File: src/rtl/seq_fsm_core.sv
`default_nettype none
// ============================================================================
//  Module   : seq_fsm_core
//  Purpose  : Five-state Moore sequence FSM with a force-load port, illegal
//             state recovery and a saturating counter of steps taken while
//             the Moore output is high.
//  Ports    : clk         - rising-edge clock
//             resetn      - asynchronous active-low reset
//             x           - FSM data input (used only when x_valid=1)
//             x_valid     - step enable
//             load        - force-state request (priority over x_valid)
//             load_state  - state value to load (000..100 legal)
//             count_clr   - synchronous clear of z_count
//             y           - registered current state
//             z           - Moore output decoded from y
//             z_count     - saturating count of accepted steps with z=1
//             load_err    - one-cycle pulse after a rejected load
//  Revision : 1.0 - initial release
// ============================================================================
module seq_fsm_core #(
  parameter int CNT_W = 8
) (
  input  logic             clk,
  input  logic             resetn,
  input  logic             x,
  input  logic             x_valid,
  input  logic             load,
  input  logic [2:0]       load_state,
  input  logic             count_clr,
  output logic [2:0]       y,
  output logic             z,
  output logic [CNT_W-1:0] z_count,
  output logic             load_err
);

  localparam logic [2:0] S0 = 3'b000;
  localparam logic [2:0] S1 = 3'b001;
  localparam logic [2:0] S2 = 3'b010;
  localparam logic [2:0] S3 = 3'b011;
  localparam logic [2:0] S4 = 3'b100;

  logic [2:0]       y_q,   y_d;
  logic [CNT_W-1:0] cnt_q, cnt_d;
  logic             err_q, err_d;
  // Cleared by reset; the first edge after reset release only sets it, so
  // that edge neither steps nor loads.
  logic             run_q;

  logic w_z;
  logic w_load_ok;
  logic w_illegal;
  logic w_step;

  assign w_z       = (y_q == S3) || (y_q == S4);
  assign w_load_ok = (load_state <= S4);
  assign w_illegal = (y_q > S4);
  assign w_step    = run_q && x_valid && !load;

  always_comb begin
    y_d   = y_q;
    cnt_d = cnt_q;
    err_d = 1'b0;

    if (run_q) begin
      err_d = load && !w_load_ok;

      if (w_illegal) begin
        // Recovery wins over both load and step.
        y_d = S0;
      end else if (load) begin
        if (w_load_ok) begin
          y_d = load_state;
        end
      end else if (x_valid) begin
        case (y_q)
          S0:      y_d = x ? S1 : S0;
          S1:      y_d = x ? S4 : S1;
          S2:      y_d = x ? S1 : S2;
          S3:      y_d = x ? S2 : S1;
          S4:      y_d = x ? S4 : S3;
          default: y_d = S0;
        endcase
      end
    end

    // Count uses the pre-step state's z; an illegal state decodes z=0 so
    // recovery never counts.
    if (w_step && w_z && (cnt_q != {CNT_W{1'b1}})) begin
      cnt_d = cnt_q + 1'b1;
    end

    if (count_clr) begin
      cnt_d = '0;
    end
  end

  always_ff @(posedge clk or negedge resetn) begin
    if (!resetn) begin
      y_q   <= S0;
      cnt_q <= '0;
      err_q <= 1'b0;
      run_q <= 1'b0;
    end else begin
      y_q   <= y_d;
      cnt_q <= cnt_d;
      err_q <= err_d;
      run_q <= 1'b1;
    end
  end

  assign y        = y_q;
  assign z        = w_z;
  assign z_count  = cnt_q;
  assign load_err = err_q;

endmodule
`default_nettype wire
File: config.mk
export PLATFORM = asap7
export DESIGN_NAME = seq_fsm_core
export DESIGN_NICKNAME = d
export VERILOG_FILES = /design/src/rtl/seq_fsm_core.sv
export SDC_FILE = /design/constraint.sdc
export NUM_CORES = 1
export LEC_CHECK = 0
export ABC_AREA = 1
export BUFFER_PORTS_ARGS = -buffer_cell BUFx4_ASAP7_75t_R
export CAP_MARGIN = 30
export CORE_MARGIN = 1
export CORE_UTILIZATION = 35
export CORNER = TC
export CTS_BUF_LIST = BUFx4_ASAP7_75t_R
export DETAILED_ROUTE_END_ITERATION = 6
export SETUP_SLACK_MARGIN = 15.0
export SLEW_MARGIN = 10
export SYNTH_ARGS = -nofsm -noshare
export SYNTH_HDL_FRONTEND = slang
export SYNTH_SLANG_ARGS = --single-unit
File: constraint.sdc
# times in ps, capacitances in fF
create_clock -name clk -period 490 [get_ports clk]
set_input_delay 98 -clock clk [delete_from_list [all_inputs] [get_ports clk]]
set_output_delay 98 -clock clk [all_outputs]
set_load 1 [all_outputs]
==> metrics list, run 1 <==
* Number of vias per cell after detailed routing: 4.929
* Cell variety after synth: 21
- The worst setup path is captured at an output port.
- FMAX: 3.117 GHz
- Final hold violations: 0
* Share of final-layout standard cells stronger than drive strength 1: 0.3067
- List of cells traversed by the critical path: NAND3x1, NAND2x1, BUFx4
- The tree built by TritonCTS fans out to 13 sinks.
- The run finished with clean final reports.
- Number of buffer and inverter stages on the critical path: 1
- DR pass1 iterations: 2
* Number of placed instances, taps included: 192
- Fraction of the cycle the final worst path needs: 0.6548
- The worst register-to-register path begins at y[1]$_DFFE_PN0P_.
- The tool flagged a number of max-cap violations equal to 0.
* Highest ir drop seen on vdd: 1.245 mV
- Async set-reset flop share out of synthesis: 1.000
- The initial utilization of the core area, before any placement, comes to 0.3634.
- Number of standard-cell rows in the floorplan: 23
* Sequential cell area fraction in the yosys report: 0.3456
- The sequential cells in the finished layout cover a total of 4.928 µm².
- In the global route stage, overall resource usage came out at 0.04833.
* Cts hold-fix bufs: 0
- The synthesized design contains 13 register bits.
- TritonCTS built the clock tree.
- Dominant cells by area after synthesis: DFFASRHQNx1_ASAP7_75t_R (35%), NAND2x1_ASAP7_75t_R (13%), AOI21x1_ASAP7_75t_R (7.4%)
- Cell with the most instances after synthesis: NAND2x1_ASAP7_75t_R
- WS Path Type: register to output port
- Minimum setup slack among reg-to-reg paths: 240 ps
- The net count of the finished layout is 160.
- Startpoint class of the critical path: register
- The repair_antennas step left the layout with diodes totalling 0.
- The slowest stage of the critical path is the DFFASRHQNx1_ASAP7_75t_R cell.
* Number of design-rule violations left by the first detailed-router iteration: 6
* Max H-tree Level: 1
- Synthesis handed over a netlist of 112 instances.
* CP Data Arrival Time: 223 ps
- No sink is reached through more buffers than the 2 on the longest clock path.
* Most numerous cell types in the synthesized netlist: NAND2x1_ASAP7_75t_R (21), INVx1_ASAP7_75t_R (16), DFFASRHQNx1_ASAP7_75t_R (13)
- TNS Setup: 0 ps
* Overall routed net length: 245 µm
- In this run the worst path has a maximum fanout of 5.
- The number of max-slew violations in the final report was 0.
- Headroom to the max-slew limit: 0.7633
- For the pin with the worst max-slew slack, the measured transition is 75.74 ps.
- For this run, the number of Yosys warnings is 1.
* Worst Reg-to-Reg Cells: 5
* Die outline area: 70.26 µm²
- Max incr delay on CP: 89 ps
* Summed instance area of the synthesized netlist: 14.26 µm²
- Quantity of I/O buffers inserted on ports: 21
- Dividing the detail-routed wire length by the instance count gives 1.250 µm.
- Total clock buffers created by CTS: 3
- Total Power Consumption: 0.08092 mW
- Static leakage power: 13.67 nW
- The clock period could shrink to 320.8 ps.
* Unrepaired setup endpoints after global routing: no
- The clock reaches the later pin of the worst-skew pair after 50 ps.
* Area share of the largest cell type after synthesis: 0.3456
- Final RePlAce weighted congestion: 0.4736
- For this design the ratio of total power to cell area is 4332 nW/µm².
* Post-CTS setup buffer count: 0
* Final antenna-violating net count: 0
- Routed via count: 966
- I/O pins: 22
- Placeable core area: 39.23 µm²
- Synthesis-to-finish area growth: 30.98%
* Post-CTS Resized: 0
- The first global-routing pass estimated 423 µm of wire.
- The layout has 238 filler cells.
* Multi-input gate area in the final layout: 8.150 µm²
- Clk_skew: 2.730 ps
- The worst register-to-register path ends at z_count[6]$_DFFE_PN0P_.
- Setup-failing EPs final: 0
* Via count of the first global-routing pass: 964
- Among all flip-flop cells after synthesis, the most frequent one is DFFASRHQNx1_ASAP7_75t_R.
- Largest net degree at the start of global routing: 14
* Die height: 8.382 µm
* Half-perimeter wire length after placement: 208.3 µm
- After global routing the overflow that remains totals 0.
* Biggest area consumer among synthesized cells: DFFASRHQNx1_ASAP7_75t_R
- Endpoint required time on the critical path: 392 ps
- Clock transition at the registers of the reported paths: 19 ps
- CTS root buf: BUFx4_ASAP7_75t_R
* Top delay family on crit path: flip-flops
* Number of remaining DRC errors: 0
* Path type of the worst min-delay path: primary input to async pin
- Count of non-filler cells in the finished layout: 196
* Average instance area after synthesis: 0.1273 µm²
- Horizontal extent of the die: 8.382 µm
through the flow:
stage          setup slack, ps  utilization  instance area, µm²  hold WS (ps)
6_report                 169.2       0.4760               18.68         47.84
5_1_grt                  162.6       0.4760               18.68         47.38
4_1_cts                  168.2       0.4760               18.68         47.89
3_5_place_dp             209.5       0.4667               18.31         64.53
3_3_place_gp             215.8       0.4667               18.31         64.07
2_1_floorplan            251.0            -               14.83         60.69
metal layers:
layer / vias up / wire [µm] / GRT usage
M7: - / 0 / 0
M6: 0 / 0 / 0
M5: 0 / 11 / 0.02457
M4: 11 / 16 / 0.01261
M3: 37 / 123 / 0.09972
M2: 511 / 93 / 0.09978
M1: 407 / - / -
cell families after synthesis:
family          after synthesis  share of synthesized area
flops                        13                     0.3456
other cells                   1                   0.003067
buf+inv                      23                    0.07975
simple gates                 47                     0.3476
compound gates               26                     0.2014
xor+xnor                      2                    0.02249
placed cells by master (no fill, tap or decap), types with 6 or more instances in the layout:
master                   synthesis  routed
BUFx4_ASAP7_75t_R                0      24
NAND2x1_ASAP7_75t_R             21      21
INVx1_ASAP7_75t_R               16      16
TIEHIx1_ASAP7_75t_R              1      14
DFFASRHQNx1_ASAP7_75t_R         13      13
OAI21x1_ASAP7_75t_R              9       9
NOR2x1_ASAP7_75t_R               9       9
AOI21x1_ASAP7_75t_R              9       9
INVx2_ASAP7_75t_R                6       7
AO21x1_ASAP7_75t_R               6       6
layout make-up:
class,count,area share
clock buffers,3,0.01639
clock inverters,1,0.003123
inverters,23,0.06089
multi-input cells,75,0.4364
flip-flops and latches,13,0.2639
well taps,46,0.07182
tie cells,14,0.03279
repair buffers,21,0.1148
worst max-delay path by stage:
stage / slack [ps] / to / cells after the start / startpoint
2_1_floorplan: 251 / z_count[0]$_DFFE_PN0P_ / 7 / load
3_3_place_gp: 216 / z_count[0]$_DFFE_PN0P_ / 8 / load
3_5_place_dp: 209 / z_count[0]$_DFFE_PN0P_ / 8 / load
4_1_cts: 168 / z / 4 / y[1]$_DFFE_PN0P_
5_1_grt: 163 / z / 4 / y[1]$_DFFE_PN0P_
6_report: 169 / z / 3 / y[1]$_DFFE_PN0P_
registers in the layout, indices dropped and copies added, names as in the netlist:
signal	count
load_err	1
run_q	1
y	3
z_count	8
report_power, final:
part	switching (mW)	internal, mW	leakage, nW
registers	0.00359	0.0227	1.94
clock network	0.0110	0.0115	0.409
logic	0.0179	0.0143	11.3
total	0.0324	0.0485	13.7
(Power assumes the default switching activity.)
==> inputs of run 2 (changes only) <==
Clock period 490 ps to 330 ps, I/O delays scaled along.
==> metrics list, run 2 (synthesis results as in run 1) <==
* Result of the run: completed
* Endpoint required time on the critical path: 264 ps
* Clock tree from TritonCTS: built
* Wire length of the first global-routing pass: 430 µm
* Shortest clock period the worst path allows after layout: 285.0 ps
- Headroom to the max-slew limit: 0.7714
- In the final design database the tool counted 160 nets.
- TritonCTS created 3 clock buffers.
* Critical path fanouts, max: 5
- In this run the standard cell core region covers 39.23 µm².
* Half-perimeter wire length after placement: 207.5 µm
- The longest clock path from root to sink contains 2 buffers.
* Max H-tree Level: 1
- Compared with the post-synthesis result, the final layout area differs by 31.29%.
- In this run the clock root is driven by a BUFx4_ASAP7_75t_R.
- The initial utilization of the core area, before any placement, comes to 0.3634.
* Cell area after layout: 18.72 µm²
- Placed instance area: 18.31 µm²
* Ant. Diodes: 0
- The clock net in this run drives a total of 13 sinks.
- PD cells: 6621 nW/µm²
- The filler cells instantiated in the layout total 231.
* Share of final-layout standard cells stronger than drive strength 1: 0.3067
* Static leakage power: 13.73 nW
- Clk Latency, worst-skew pair: 49 ps
- After clock tree synthesis, the flow added hold-fix buffers numbering 0.
- Worst slack on hold paths: 16.47 ps
- Detailed routing placed a total of 15 µm of wire on M4.
- Post-CTS Resized: 0
* GRT overflow: 0
- After detailed routing, the wire length on M2 is 89 µm.
- Die outline area: 70.26 µm²
* Worst setup path startpoint: y[1]$_DFFE_PN0P_
- Max FFs per register: 8
- Max-cap violations: 0
* Type of element capturing the critical path: output port
- The count of nets left with antenna violations once routing finished came out at 0.
- Dividing the detail-routed wire length by the instance count gives 1.240 µm.
- In this run the critical register-to-register path is launched from y[1]$_DFFE_PN0P_.
- Clk_skew: 2.216 ps
- Buffers added to address setup during post-CTS repair amount to 0.
- The count of buffers added on input and output ports is 21.
- Setup-failing EPs final: 0
- Count of final max-slew check failures: 0
* Minimum setup slack among reg-to-reg paths: 85 ps
* Path type of the worst min-delay path: primary input to async pin
* Largest net degree at the start of global routing: 14
- The worst-case IR drop observed on VDD is 1.932 mV.
- Together, buffers and inverters on the worst path number 1.
- Unrepaired setup endpoints after global routing: no
- Routed via count: 974
* Fraction of the cycle the final worst path needs: 0.8636
- Number of remaining DRC errors: 0
* Via count of the first global-routing pass: 1012
* Most common cell after layout, fill and taps aside: BUFx4_ASAP7_75t_R
* DR pass1 iterations: 2
- Number of vias per cell after detailed routing: 4.969
- Die height: 8.382 µm
* FMAX: 3.509 GHz
- Overall routed net length: 243 µm
- For this run, the total global-route usage over all layers was measured as 0.04930.
- At the end of routability-driven placement, the weighted congestion stood at 0.4872.
- The critical path is of the register to output port type.
- Final hold violations: 0
* Number of standard-cell rows in the floorplan: 23
* Horizontal extent of the die: 8.382 µm
* Pin slew with the least headroom to its limit: 73.15 ps
- For this block, the initial DRC count from the detailed router was 1.
* Highest-delay cell along the critical path: DFFASRHQNx1_ASAP7_75t_R
- After clock tree synthesis, the clock-pin slew on the worst setup and hold paths is 18 ps.
- Data arrives at the worst endpoint at 219 ps.
- TNS Setup: 0 ps
- Walking the worst path, the cells encountered are NAND3x1, NAND2x1, BUFx4.
- On the critical path the largest part of the delay comes from flip-flops.
- In this design, the stage delay of the slowest critical-path cell is 88 ps.
- During I/O placement, the number of pins put on the boundary was 22.
- In the detailed route, the total length drawn on M3 is 126 µm.
- Commonest non-fill, non-tap cells in the layout: BUFx4_ASAP7_75t_R (25), NAND2x1_ASAP7_75t_R (21), INVx1_ASAP7_75t_R (16)
- STA classifies the critical path startpoint as a register.
[run 2: where the power goes]
group / leakage (nW) / internal, mW / switching [mW]
combinational: 11.3 / 0.0212 / 0.0266
clock: 0.477 / 0.0217 / 0.0155
sequential: 1.94 / 0.0337 / 0.00521
[run 2: layout make-up]
cell class / count / area, µm² / area share
clock buffers: 4 / 0.4082 / 0.02181
inverters: 23 / 1.137 / 0.06075
multi-input cells: 75 / 8.150 / 0.4354
flip-flops and latches: 13 / 4.928 / 0.2632
well taps: 46 / 1.341 / 0.07165
tie cells: 14 / 0.6124 / 0.03271
repair buffers: 21 / 2.143 / 0.1145
[run 2: path summary, 6_finish.rpt]
| path | depth (start not counted) | endpoint |
|---|---|---|
| min | 1 | z_count[2]$_DFFE_PN0P_ |
| max | 3 | z |
| max in group asynchronous | 1 | z_count[5]$_DFFE_PN0P_ |
| min in group clk | 2 | z_count[3]$_DFFE_PN0P_ |
| max reg2reg | 5 | z_count[5]$_DFFE_PN0P_ |
| min reg2reg | 1 | load_err$_DFF_PN0_ |
[run 2: routing by layer]
layer	vias up	part of all wire	track usage
M7	-	0	0
M4	11	0.062	0.01381
M6	0	0	0
M1	407	-	-
M5	0	0.049	0.02583
M2	523	0.37	0.1027
M3	33	0.52	0.09972
[run 2: per-stage QoR]
step	worst slack, ps	std cells	utilization	total power, mW
global route	35.96	196	0.4771	0.1291
global placement	81.20	192	0.4667	0.08813
finish	45.01	196	0.4771	0.1240
detailed placement	79.06	192	0.4667	0.08798
CTS	43.23	196	0.4771	0.1251
floorplan	93.95	125	-	0.07332
==> inputs of run 3 (changes only) <==
Settings changed: ABC_AREA 1 to 0, PLACE_DENSITY_LB_ADDON set to 0.25.
==> metrics list, run 3 <==
* Async set-reset flop share out of synthesis: 1.000
* List of cells traversed by the critical path: INVx6, OR3x1, NAND2x1, BUFx4
- Number of buffer and inverter stages on the critical path: 2
- The first detailed-routing pass took 2 iterations.
- After synthesis the netlist holds a flip-flop and latch count of 13.
- Setup total negative slack on the finished layout was measured at 0 ps.
- Cell area after layout: 16.10 µm²
- Fillcell total: 192
- Overall routed net length: 226 µm
* Shortest clock period the worst path allows after layout: 303.1 ps
- PD cells: 9477 nW/µm²
- Registers take 4.928 µm².
* Endpoint required time on the critical path: 264 ps
* Top delay family on crit path: flip-flops
- Most common cell after layout, fill and taps aside: BUFx4_ASAP7_75t_R
- Across every metal layer, demand over resource in global routing totals 0.05154.
- Summed instance area of the synthesized netlist: 12.04 µm²
* Placed instance area: 15.69 µm²
- Area share of the largest cell type after synthesis: 0.4092
- IR analysis of the VDD net gives a maximum drop of 3.594 mV.
- The register with the most flip-flops in the layout has 8 of them.
- Sequential cell area fraction in the yosys report: 0.4092
- Cts hold-fix bufs: 0
- For this run, design rule violations remaining after detail routing come to 0.
- Measured against its own limit, the worst slew margin works out to 0.7391.
- Most numerous cell types in the synthesized netlist: DFFASRHQNx1_ASAP7_75t_R (13), INVx1_ASAP7_75t_R (13), AO21x1_ASAP7_75t_R (10), NOR2x1_ASAP7_75t_R (6), OA21x2_ASAP7_75t_R (6)
- Horizontal extent of the die: 7.865 µm
* Ant. Diodes: 0
- Startpoint class of the critical path: register
- Final-stage net count: 136
- Routability-driven placement finished with a final weighted congestion of 0.4799.
- The die is 7.865 µm tall.
* Unrepaired setup endpoints after global routing: no
- The run finished with clean final reports.
- Wire length of the first global-routing pass: 396 µm
* Placeable core area: 33.07 µm²
- Entering global routing, the biggest net connects 14 pins.
- No sink is reached through more buffers than the 2 on the longest clock path.
- Number of design-rule violations left by the first detailed-router iteration: 4
* I/O pins: 22
* Share of final-layout standard cells stronger than drive strength 1: 0.3492
- The floorplan has 21 rows.
- GRT overflow: 0
- Synthesis-to-finish area growth: 33.66%
* Multi-input gate area in the final layout: 5.934 µm²
- Commonest non-fill, non-tap cells in the layout: BUFx4_ASAP7_75t_R (25), TIEHIx1_ASAP7_75t_R (14), INVx1_ASAP7_75t_R (13), DFFASRHQNx1_ASAP7_75t_R (13), AO21x1_ASAP7_75t_R (10)
- WL M3: 109 µm
- The final-report hold violation count is 0.
- Die outline area: 61.86 µm²
- By area the synthesized netlist is led by DFFASRHQNx1_ASAP7_75t_R (41%), AO21x1_ASAP7_75t_R (7.3%), OA21x2_ASAP7_75t_R (5.1%).
- In the synthesized netlist the dominant register cell turns out to be DFFASRHQNx1_ASAP7_75t_R.
- Routed via count: 929
* Highest-delay cell along the critical path: DFFASRHQNx1_ASAP7_75t_R
- Static leakage power: 11.81 nW
- CTS placed an instance of BUFx4_ASAP7_75t_R at the clock tree root.
* Via count of the first global-routing pass: 904
- Pin slew with the least headroom to its limit: 83.49 ps
* Setup-failing EPs final: 0
- The count of buffers added on input and output ports is 21.
- Cell variety after synth: 28
- Average instance area after synthesis: 0.1338 µm²
- Final antenna-violating net count: 0
- Routed len/inst: 1.345 µm
- Biggest area consumer among synthesized cells: DFFASRHQNx1_ASAP7_75t_R
- Half-perimeter wire length after placement: 181.9 µm
- CP Data Arrival Time: 237 ps
- The number of max-slew violations in the final report came to 0.
- Max incr delay on CP: 92 ps
- Clk Latency, worst-skew pair: 49 ps
* Total clock buffers created by CTS: 3
- In this run the number of H-tree levels came out at 1.
* M2 layer wirelength in the final routing: 84 µm
* Starting density of the core: 0.3642
* Synthesis Warnings: 1
- Clock transition at the registers of the reported paths: 18 ps
* Path type of the worst min-delay path: primary input to async pin
- Post-CTS Resized: 0
- Synth Instances: 90
- Wire segments on M4 add up to 24 µm in the final route.
- Max-cap violations: 0
- Clock tree from TritonCTS: built
- Fraction of the cycle the final worst path needs: 0.9185
- FMAX: 3.299 GHz
- WS Path Type: register to output port
- Clk_skew: 2.026 ps
- Post-CTS setup buffer count: 0
- Critical path fanouts, max: 6
* Number of vias per cell after detailed routing: 5.530
- STA classifies the critical path endpoint as an output port.
- Number of clock sinks: 13
run 3: cell count changes after synthesis, sizes merged, moves of 2 or more:
cell   delta
BUF       +2
AO21      +5
AOI21     -6
OR3       +5
INV       -7
AND3      +4
OR4       +5
NAND2    -21
NAND3     -3
OA21      +5
OA211     +3
OAI21     -8
NOR2      -7
run 3: worst register-to-register path: stages, from the launching register on:
cell,delay (ps)
DFFASRHQNx1_ASAP7_75t_R,92
INVx6_ASAP7_75t_R,17
OR3x1_ASAP7_75t_R,40
AO21x2_ASAP7_75t_R,38
OR5x1_ASAP7_75t_R,55
AOI21x1_ASAP7_75t_R,14
run 3: through the flow:
stage               setup WS (ps)  hold slack (ps)  total power [mW]  cells    util
finish                      26.91            16.33            0.1525    168  0.4868
detailed placement          57.36            62.21            0.1159    164  0.4744
global route                21.33            16.47            0.1586    168  0.4868
global placement            60.50            62.39            0.1155    164  0.4744
CTS                         26.63            16.93            0.1531    168  0.4868
floorplan                   73.55            44.84            0.1027    103       -
run 3: report_power, final:
group / internal (mW) / leakage, nW / switching (mW) / total, mW
clock network: 0.0217 / 0.477 / 0.0154 / 0.0371
logic: 0.0370 / 9.34 / 0.0265 / 0.0635
registers: 0.0383 / 1.99 / 0.0136 / 0.0519
total: 0.0970 / 11.8 / 0.0555 / 0.153
run 3: layer usage:
| metal | track usage | share of wire |
|---|---|---|
| M4 | 0.02500 | 0.11 |
| M2 | 0.1064 | 0.37 |
| M6 | 0 | 0 |
| M3 | 0.1021 | 0.48 |
| M5 | 0.02017 | 0.040 |
| M7 | 0 | 0 |
run 3: cell families (layout without fill, tap and decap cells):
logic type	Yosys count	in the layout	synth area share
AO/OA/AOI/OAI	27	27	0.2446
XOR/XNOR	1	1	0.01332
buffers and inverters	18	41	0.09443
flip-flops	13	13	0.4092
other	1	14	0.003632
AND/OR/NAND/NOR	30	30	0.2349
run 3: layout make-up:
type                            instances  share of cell area
Multi-Input combinational cell         58              0.3687
Sequential cell                        13              0.3062
Timing Repair Buffer                   21              0.1332
Tap cell                               42             0.07609
Inverter                               16             0.05254
Tie cell                               14             0.03804
Clock buffer                            4             0.02536
run 3: worst paths after layout:
| path | start | end | slack (ps) | cells after the start |
|---|---|---|---|---|
| setup / recovery | y[2]$_DFFE_PN0P_ | z | 27 | 4 |
| hold / removal | resetn | z_count[7]$_DFFE_PN0P_ | 16 | 1 |
| setup reg to reg | y[2]$_DFFE_PN0P_ | z_count[3]$_DFFE_PN0P_ | 56 | 5 |
| hold reg to reg | z_count[7]$_DFFE_PN0P_ | z_count[7]$_DFFE_PN0P_ | 61 | 1 |
| max in group asynchronous | resetn | run_q$_DFF_PN0_ | 298 | 1 |
| min in group clk | count_clr | z_count[7]$_DFFE_PN0P_ | 34 | 2 |
